File: config.mk
export PLATFORM = ihp-sg13g2
export DESIGN_NAME = logic_shift_unit
export DESIGN_NICKNAME = d
export VERILOG_FILES = /design/src/rtl/logic_shift_unit.sv
export SDC_FILE = /design/constraint.sdc
export NUM_CORES = 1
export LEC_CHECK = 0
export ABC_AREA = 1
export BUFFER_PORTS_ARGS = -buffer_cell sg13g2_buf_2
export CAP_MARGIN = 20
export CORE_MARGIN = 20
export CORE_UTILIZATION = 40
export CTS_CLUSTER_SIZE = 7
export DETAILED_ROUTE_END_ITERATION = 16
export PLACE_DENSITY = 0.7
export REMOVE_ABC_BUFFERS = 1
export SETUP_SLACK_MARGIN = 0.1
export SLEW_MARGIN = 20
export SYNTH_ARGS = -nofsm -noshare
export SYNTH_HDL_FRONTEND = slang
export SYNTH_SLANG_ARGS = --single-unit
File: constraint.sdc
create_clock -name clk -period 1.6 [get_ports clk]
set_input_delay 0.08 -clock clk [delete_from_list [all_inputs] [get_ports clk]]
set_output_delay 0.08 -clock clk [all_outputs]
set_load 0.01 [all_outputs]
File: src/rtl/logic_shift_unit.sv
// Logic/shift execution unit: single-cycle AND/OR/XOR/NOR and iterative SLL/SRL/SRA
// at up to STEP bit positions per cycle, with valid/ready handshakes on both sides.
module logic_shift_unit #(
    parameter int unsigned WIDTH = 32,
    parameter int unsigned STEP  = 4
) (
    input  logic             clk,
    input  logic             rst,
    input  logic             in_valid,
    output logic             in_ready,
    input  logic [WIDTH-1:0] A,
    input  logic [WIDTH-1:0] B,
    input  logic [2:0]       AluOp,
    output logic             out_valid,
    input  logic             out_ready,
    output logic [WIDTH-1:0] result,
    output logic             out_err
);

    localparam int unsigned     SHW     = $clog2(WIDTH);
    localparam logic [SHW-1:0]  StepAmt = SHW'(STEP);

    typedef enum logic [1:0] {StIdle, StShift, StDone} stateType;

    stateType         state;
    logic [WIDTH-1:0] acc;
    logic [SHW-1:0]   cnt;
    logic [1:0]       shiftOp;
    logic             fillBit;
    logic             errFlag;
    logic             inRdy;
    logic             outVld;

    logic [SHW-1:0]     stepAmt;
    logic [SHW-1:0]     cntNext;
    logic [2*WIDTH-1:0] fillWide;
    logic [WIDTH-1:0]   shifted;
    logic [WIDTH-1:0]   logicRes;

    always_comb begin
        stepAmt  = (cnt < StepAmt) ? cnt : StepAmt;
        cntNext  = cnt - stepAmt;
        // Arithmetic right shift pulls the latched sign of the original A into the top.
        fillWide = {{WIDTH{fillBit}}, acc} >> stepAmt;
        case (shiftOp)
            2'b00:   shifted = acc << stepAmt;
            2'b01:   shifted = acc >> stepAmt;
            default: shifted = fillWide[WIDTH-1:0];
        endcase
    end

    always_comb begin
        unique case (AluOp[1:0])
            2'b00: logicRes = A & B;
            2'b01: logicRes = A | B;
            2'b10: logicRes = A ^ B;
            2'b11: logicRes = ~(A | B);
        endcase
    end

    always_ff @(posedge clk) begin
        if (rst) begin
            state   <= StIdle;
            inRdy   <= 1'b1;
            outVld  <= 1'b0;
            acc     <= '0;
            cnt     <= '0;
            shiftOp <= 2'b00;
            fillBit <= 1'b0;
            errFlag <= 1'b0;
        end else begin
            case (state)
                StIdle: begin
                    if (in_valid) begin
                        inRdy   <= 1'b0;
                        errFlag <= 1'b0;
                        if (AluOp == 3'b111) begin
                            acc     <= '0;
                            errFlag <= 1'b1;
                            outVld  <= 1'b1;
                            state   <= StDone;
                        end else if (!AluOp[2]) begin
                            acc    <= logicRes;
                            outVld <= 1'b1;
                            state  <= StDone;
                        end else begin
                            acc     <= A;
                            cnt     <= B[SHW-1:0];
                            shiftOp <= AluOp[1:0];
                            fillBit <= A[WIDTH-1];
                            if (B[SHW-1:0] == '0) begin
                                outVld <= 1'b1;
                                state  <= StDone;
                            end else begin
                                state <= StShift;
                            end
                        end
                    end
                end
                StShift: begin
                    acc <= shifted;
                    cnt <= cntNext;
                    if (cntNext == '0) begin
                        outVld <= 1'b1;
                        state  <= StDone;
                    end
                end
                StDone: begin
                    if (out_ready) begin
                        outVld <= 1'b0;
                        inRdy  <= 1'b1;
                        state  <= StIdle;
                    end
                end
                default: begin
                    outVld <= 1'b0;
                    inRdy  <= 1'b1;
                    state  <= StIdle;
                end
            endcase
        end
    end

    assign in_ready  = inRdy;
    assign out_valid = outVld;
    assign result    = acc;
    assign out_err   = errFlag;

endmodule
==> flow_summary.yaml, run 1 <==
status:
  status: "complete, no violations"
critical_path:
  cp-start-kind: "register"
  critPathKind: "reg -> reg"
  crit_top_cell: "nand3_1"
  max_stage_delay_ns: 0.23
  crit_chain: "nor2_2, buf_2, buf_1, nand4_1, nand3_1, buf_1, nand3_1, nand3_1, nor2b_1, nor2b_1"
  cp_max_fo: 8
  required_ns: 1.66
  cp_slowest_cell: "nand4_1"
  endpoint_kind: "register"
  cp_data_arrival_time_ns: 1.48
logic_synthesis:
  synth_cell_types: 28
  synthMuxAreaShare_pct: 0
  synth-xor-area-share_pct: 0.655
  yosysSeqAreaShare_pct: 19.9
  ys_ff_latch: 45
  netlist_area_sq_mm: 0.0111
  synthSimpleGateAreaFrac_pct: 53.7
  syn_avg_cell_area_sq_um: 9.81
  synth_compound_area_share_pct: 14.2
  synth_comb_area_leader: "simple AND/OR/NAND/NOR gates"
  yosys_warnings: 1
  netlist_instances: 1129
grt:
  grt_pass1_vias: 7824
  grt_pass1_wl_microns: 48300
  grt_max_degree: 9
  grt_use_total_pct: 9.72
  antenna_found_initial: 0
  grt-ovfl-total: 0
floorplanning:
  die-width_microns: 206
  rows: 43
  initial_core_util_pct: 41.0
  die_y_microns: 206
  n_tap_cell: 0
  fp.dieArea_sq_mm: 0.0426
  ios: 106
  core_area_sq_mm: 0.0270
placed_design:
  io_buffers: 105
  dp_hpwl_microns: 25900
  pre_cts_slack_ns: 0.0814
  place_congestion: 0.529
layout:
  area_growth_pct: 19.5
  layout-drive-gt1-share_pct: 13.3
  nNetsFinal: 1428
  antennaDiodeCount: 0
  final_util_pct: 49.0
  fillers: 1821
routing:
  route.vias.total: 8157
  drtIter0Drc: 534
  postRouteAntennaNets: 0
  drc: 0
  routed_wl_microns: 31200
  drt-wirelength-per-cell_microns: 23.0
  via_per_inst: 6.01
  drtPass1Iterations: 5
timing:
  slew_viol_final: 0
  timing.setup.tns_ns: 0
  period_needed_ns: 1.42
  period_share_pct: 89.0
  setup_viol: 0
  drv_fanout: 0
  max_freq_ghz: 0.702
  hold_viol: 0
  fin_ws_ns: 0.176
  skew_ns: 0.00418
  slew-limit-headroom_pct: 87.5
  tightest_slew_ns: 0.313
  grt_setup_unrepaired: "false"
clock_network:
  clk_pin_slew_ns: 0.03
  clk_latency_ns: 0.18
  cts_tree: "done"
  cts_sinks: 45
  root_buffer: "buf_8"
  clock_path_buffers: 2
  cts-hold-fix-buffers: 0
  cts_buffers: 9
  htreeDepth: 3
power:
  clockPowerShare_pct: 10.7
  power_frac_comb_pct: 55.4
  switching_share_pct: 43.2
  p_int_mw: 3.92
  p_sw_mw: 2.98
  peakVddDrop_v: 0.0149
  p_leak_nw: 889
  seq_power_share_pct: 34.0
  pwr_density_cell_mw_per_mm2: 521
worst_hold_path:
  hold_path_class: "in -> reg"
flow_run:
  cap_violations: 0
==> cell type report <==
type                            count  area (sq um)  area share (%)
Clock inverter                      3          16.3           0.123
Clock buffer                        9           212            1.60
Timing Repair Buffer              246          2190            16.5
Tie cell                           45           327            2.47
Multi-Input combinational cell    891          7620            57.5
Inverter                          119           668            5.04
Sequential cell                    45          2210            16.7
==> power by group through the flow <==
stage	clock network, mW	logic, mW	registers [mW]
floorplan	0	2.15	2.33
global placement	0	3.62	2.35
CTS	0.752	3.66	2.34
detailed placement	0	3.64	2.35
finish	0.735	3.82	2.34
global route	0.801	4.21	2.38
==> synthesized netlist by cell type, drive strengths merged <==
cell type	number	area, sq um
nand3	240	2180
inv	119	659
xnor2	3	43.5
a21oi	115	1050
nand4	33	359
nand3b	5	63.5
a22oi	2	21.7
and2	1	9.07
nand2b	11	99.8
xor2	2	29.0
tiehi	1	7.26
nor2	102	758
buf	73	617
nor3	10	98.0
and3	1	12.7
a21o	2	25.4
a221oi	2	29.0
dfrbpq	45	2200
nor2b	47	426
o21ai	49	445
nand2	266	1940
==> per-stage QoR <==
step / power (mW) / instance area, sq um / hold WS (ns) / cells
after global placement: 5.97 / 12800 / 0.279 / 1329
after floorplan: 4.48 / 10800 / 0.133 / 1100
after CTS: 6.75 / 13000 / 0.117 / 1342
after global routing: 7.40 / 13200 / 0.120 / 1358
after detailed placement: 5.99 / 12800 / 0.286 / 1329
final: 6.89 / 13200 / 0.130 / 1358
==> path summary, 6_finish.rpt <==
check	to	startpoint	slack [ns]	depth (start not counted)
worst max-delay path	result[20]	cnt[3]	0.18	10
worst max register to register	result[20]	cnt[3]	0.18	10
worst min-delay path	out_err	in_valid	0.13	3
worst min register to register	out_err	out_err	0.30	2
==> layout by cell type, fill, tap and decap left out, drive strengths merged, types with 2 or more instances in the layout <==
cell / Yosys / final
xnor2: 3 / 3
a22oi: 2 / 2
tiehi: 1 / 45
a21oi: 115 / 115
dfrbpq: 45 / 45
inv: 119 / 122
a221oi: 2 / 2
o21ai: 49 / 49
nand2b: 11 / 11
nand3: 240 / 240
nand4: 33 / 33
nor2b: 47 / 47
nor2: 102 / 102
nand2: 266 / 266
xor2: 2 / 2
a21o: 2 / 2
nand3b: 5 / 5
buf: 73 / 255
nor3: 10 / 10
==> kinds of logic (layout without fill, tap and decap cells) <==
family / Yosys count / in the layout
and+or+nand+nor: 716 / 716
buffers and inverters: 192 / 377
AOI/OAI and AO/OA: 170 / 170
DFF: 45 / 45
xor gates and xnor gates: 5 / 5
other: 1 / 45
==> registers in the layout (all words and copies together) (netlist names) <==
| register | flops |
|---|---|
| cnt | 5 |
| fillBit | 1 |
| state | 2 |
| in_ready | 1 |
| shiftOp | 2 |
| result | 32 |
| out_err | 1 |
| out_valid | 1 |
==> critical path, delay by kind of cell, from the launching register on <==
kind,cells,cell delay [ns]
buffers and inverters,3,0.39
flip-flops,1,0.20
AND/OR/NAND/NOR,7,0.72
==> repair_timing <==
action,CTS,global route
pin swaps,0,13
resized for setup,0,28
endpoints found under the setup margin,1,32
setup buffers,1,16
==> layer usage <==
metal	global-route usage [%]	vias to the layer above	routed length, microns
Metal1	-	4174	-
Metal2	24.0	3627	15100
Metal3	15.4	354	13900
Metal4	0.422	2	2140
Metal5	0	-	7
(Power assumes the default switching activity.)
==> run 2: changes to the inputs <==
Settings changed: MAX_ROUTING_LAYER set to Metal4.
==> run 2 against run 1 <==
Compared with the run above: worst hold slack got worse by 0.0045 ns; setup slack improved by 0.011 ns; critical path depth did not move; final cell count did not move; clock power barely moved; sequential power barely moved; critical path type unchanged; via count decreased by 0.12%.
==> flow_summary.yaml, run 2 (synthesis gave the netlist of run 1 again) <==
critical_path:
  endpoint_kind: "register"
  reg2regPathDepth: 10
  critPathKind: "reg -> reg"
  required_ns: 1.65
  cp_data_arrival_time_ns: 1.46
  cp_max_fo: 6
  cp-start-kind: "register"
  r2r_start: "cnt[3]"
  startpoint: "cnt[3]"
timing:
  finalHoldWorstSlack_ns: 0.126
  skew_ns: 0.00440
  period_share_pct: 88.3
  grt_setup_unrepaired: "false"
  slew_viol_final: 0
  max_freq_ghz: 0.708
  timing.setup.tns_ns: 0
  slew-limit-headroom_pct: 87.6
  period_needed_ns: 1.41
  hold_viol: 0
  fin_ws_ns: 0.187
  drv_fanout: 0
  setup_viol: 0
  tightest_slew_ns: 0.310
clock_network:
  cts-hold-fix-buffers: 0
  clk_latency_ns: 0.18
  cts_buffers: 9
  cts_sinks: 45
  root_buffer: "buf_8"
  cts_tree: "done"
  clock_path_buffers: 2
  htreeDepth: 3
  clk_pin_slew_ns: 0.03
grt:
  antenna_found_initial: 0
  grt-ovfl-total: 0
  grt_max_degree: 9
  grt_pass1_vias: 7869
  grt_use_total_pct: 13.5
  grt_pass1_wl_microns: 48400
layout:
  layout-drive-gt1-share_pct: 13.3
  fin_cells: 1358
  nNetsFinal: 1428
  mostFrequentLayoutCells: "nand2_1 (257), nand3_1 (240), buf_2 (127)"
  regArea_sq_mm: 0.00221
  antennaDiodeCount: 0
  largest_reg_flops: 32
  multi_input_area_sq_mm: 0.00762
  final_common_cell: "nand2_1"
  fillers: 1822
  final_util_pct: 49.0
  area_growth_pct: 19.5
power:
  pwr_density_cell_mw_per_mm2: 521
  p_leak_nw: 889
  peakVddDrop_v: 0.0149
floorplanning:
  rows: 43
  die_y_microns: 206
  ios: 106
  initial_core_util_pct: 41.0
  die-width_microns: 206
  n_tap_cell: 0
  core_area_sq_mm: 0.0270
  fp.dieArea_sq_mm: 0.0426
placed_design:
  pre_cts_slack_ns: 0.0814
  dp_hpwl_microns: 25900
  io_buffers: 105
  dp_cells: 1329
  place_congestion: 0.655
routing:
  wl_metal4_microns: 2070
  wl_metal2_microns: 15200
  drtPass1Iterations: 5
  drc: 0
  routed_wl_microns: 31200
  drt-wirelength-per-cell_microns: 23.0
  postRouteAntennaNets: 0
  drtIter0Drc: 491
  route.vias.total: 8147
  route.metal3.wl_microns: 13900
  top_layer_used: "Metal4"
  via_per_inst: 6.00
worst_hold_path:
  hold_path_class: "in -> reg"
  worst_hold_path.num_cells: 3
  hold_start: "in_valid"
flow_run:
  cap_violations: 0
status:
  status: "complete, no violations"
-- run 2: cell counts in the layout (fill, tap and decap cells not counted) --
No cell type changed its count.
-- run 2: what timing repair did --
item	CTS	global route
pin swaps	0	13
setup buffers	1	16
endpoints found under the setup margin	1	32
resized for setup	0	28
-- run 2: path summary, 6_finish.rpt --
kind	endpoint	slack (ns)
max	result[1]	0.19
min	out_err	0.13
max reg2reg	result[1]	0.19
min reg2reg	out_err	0.30
-- run 2: worst max-delay path: stages (launching register included) --
cell      delay, ns
dfrbpq_2       0.20
nor2_2         0.12
nand2_2        0.11
nor2_2         0.14
buf_1          0.19
nor2_1         0.06
a21oi_1        0.11
buf_1          0.13
nand2_1        0.07
nor2_1         0.07
a21oi_1        0.08
-- run 2: routing by layer --
layer | up-vias | GRT usage (%)
Metal1 | 4177 | -
Metal5 | - | -
Metal4 | 0 | 0.422
Metal3 | 365 | 15.4
Metal2 | 3605 | 24.0
-- run 2: cell type report --
class | count | area share, %
sequential | 45 | 16.7
clock inverter | 3 | 0.123
clock buffer | 9 | 1.60
timing repair buffer | 246 | 16.5
multi-input combinational | 891 | 57.5
tie | 45 | 2.47
inverter | 119 | 5.04
-- run 2: per-stage QoR --
step / power (mW) / instance area (sq um)
after global routing: 7.40 / 13200
after global placement: 5.97 / 12800
final: 6.89 / 13200
after floorplan: 4.48 / 10800
after CTS: 6.75 / 13000
after detailed placement: 5.99 / 12800
-- run 2: report_power, final --
part / internal (mW) / switching [mW]
Combinational: 1.45 / 2.36
Clock: 0.419 / 0.317
Sequential: 2.05 / 0.300
Total: 3.92 / 2.97
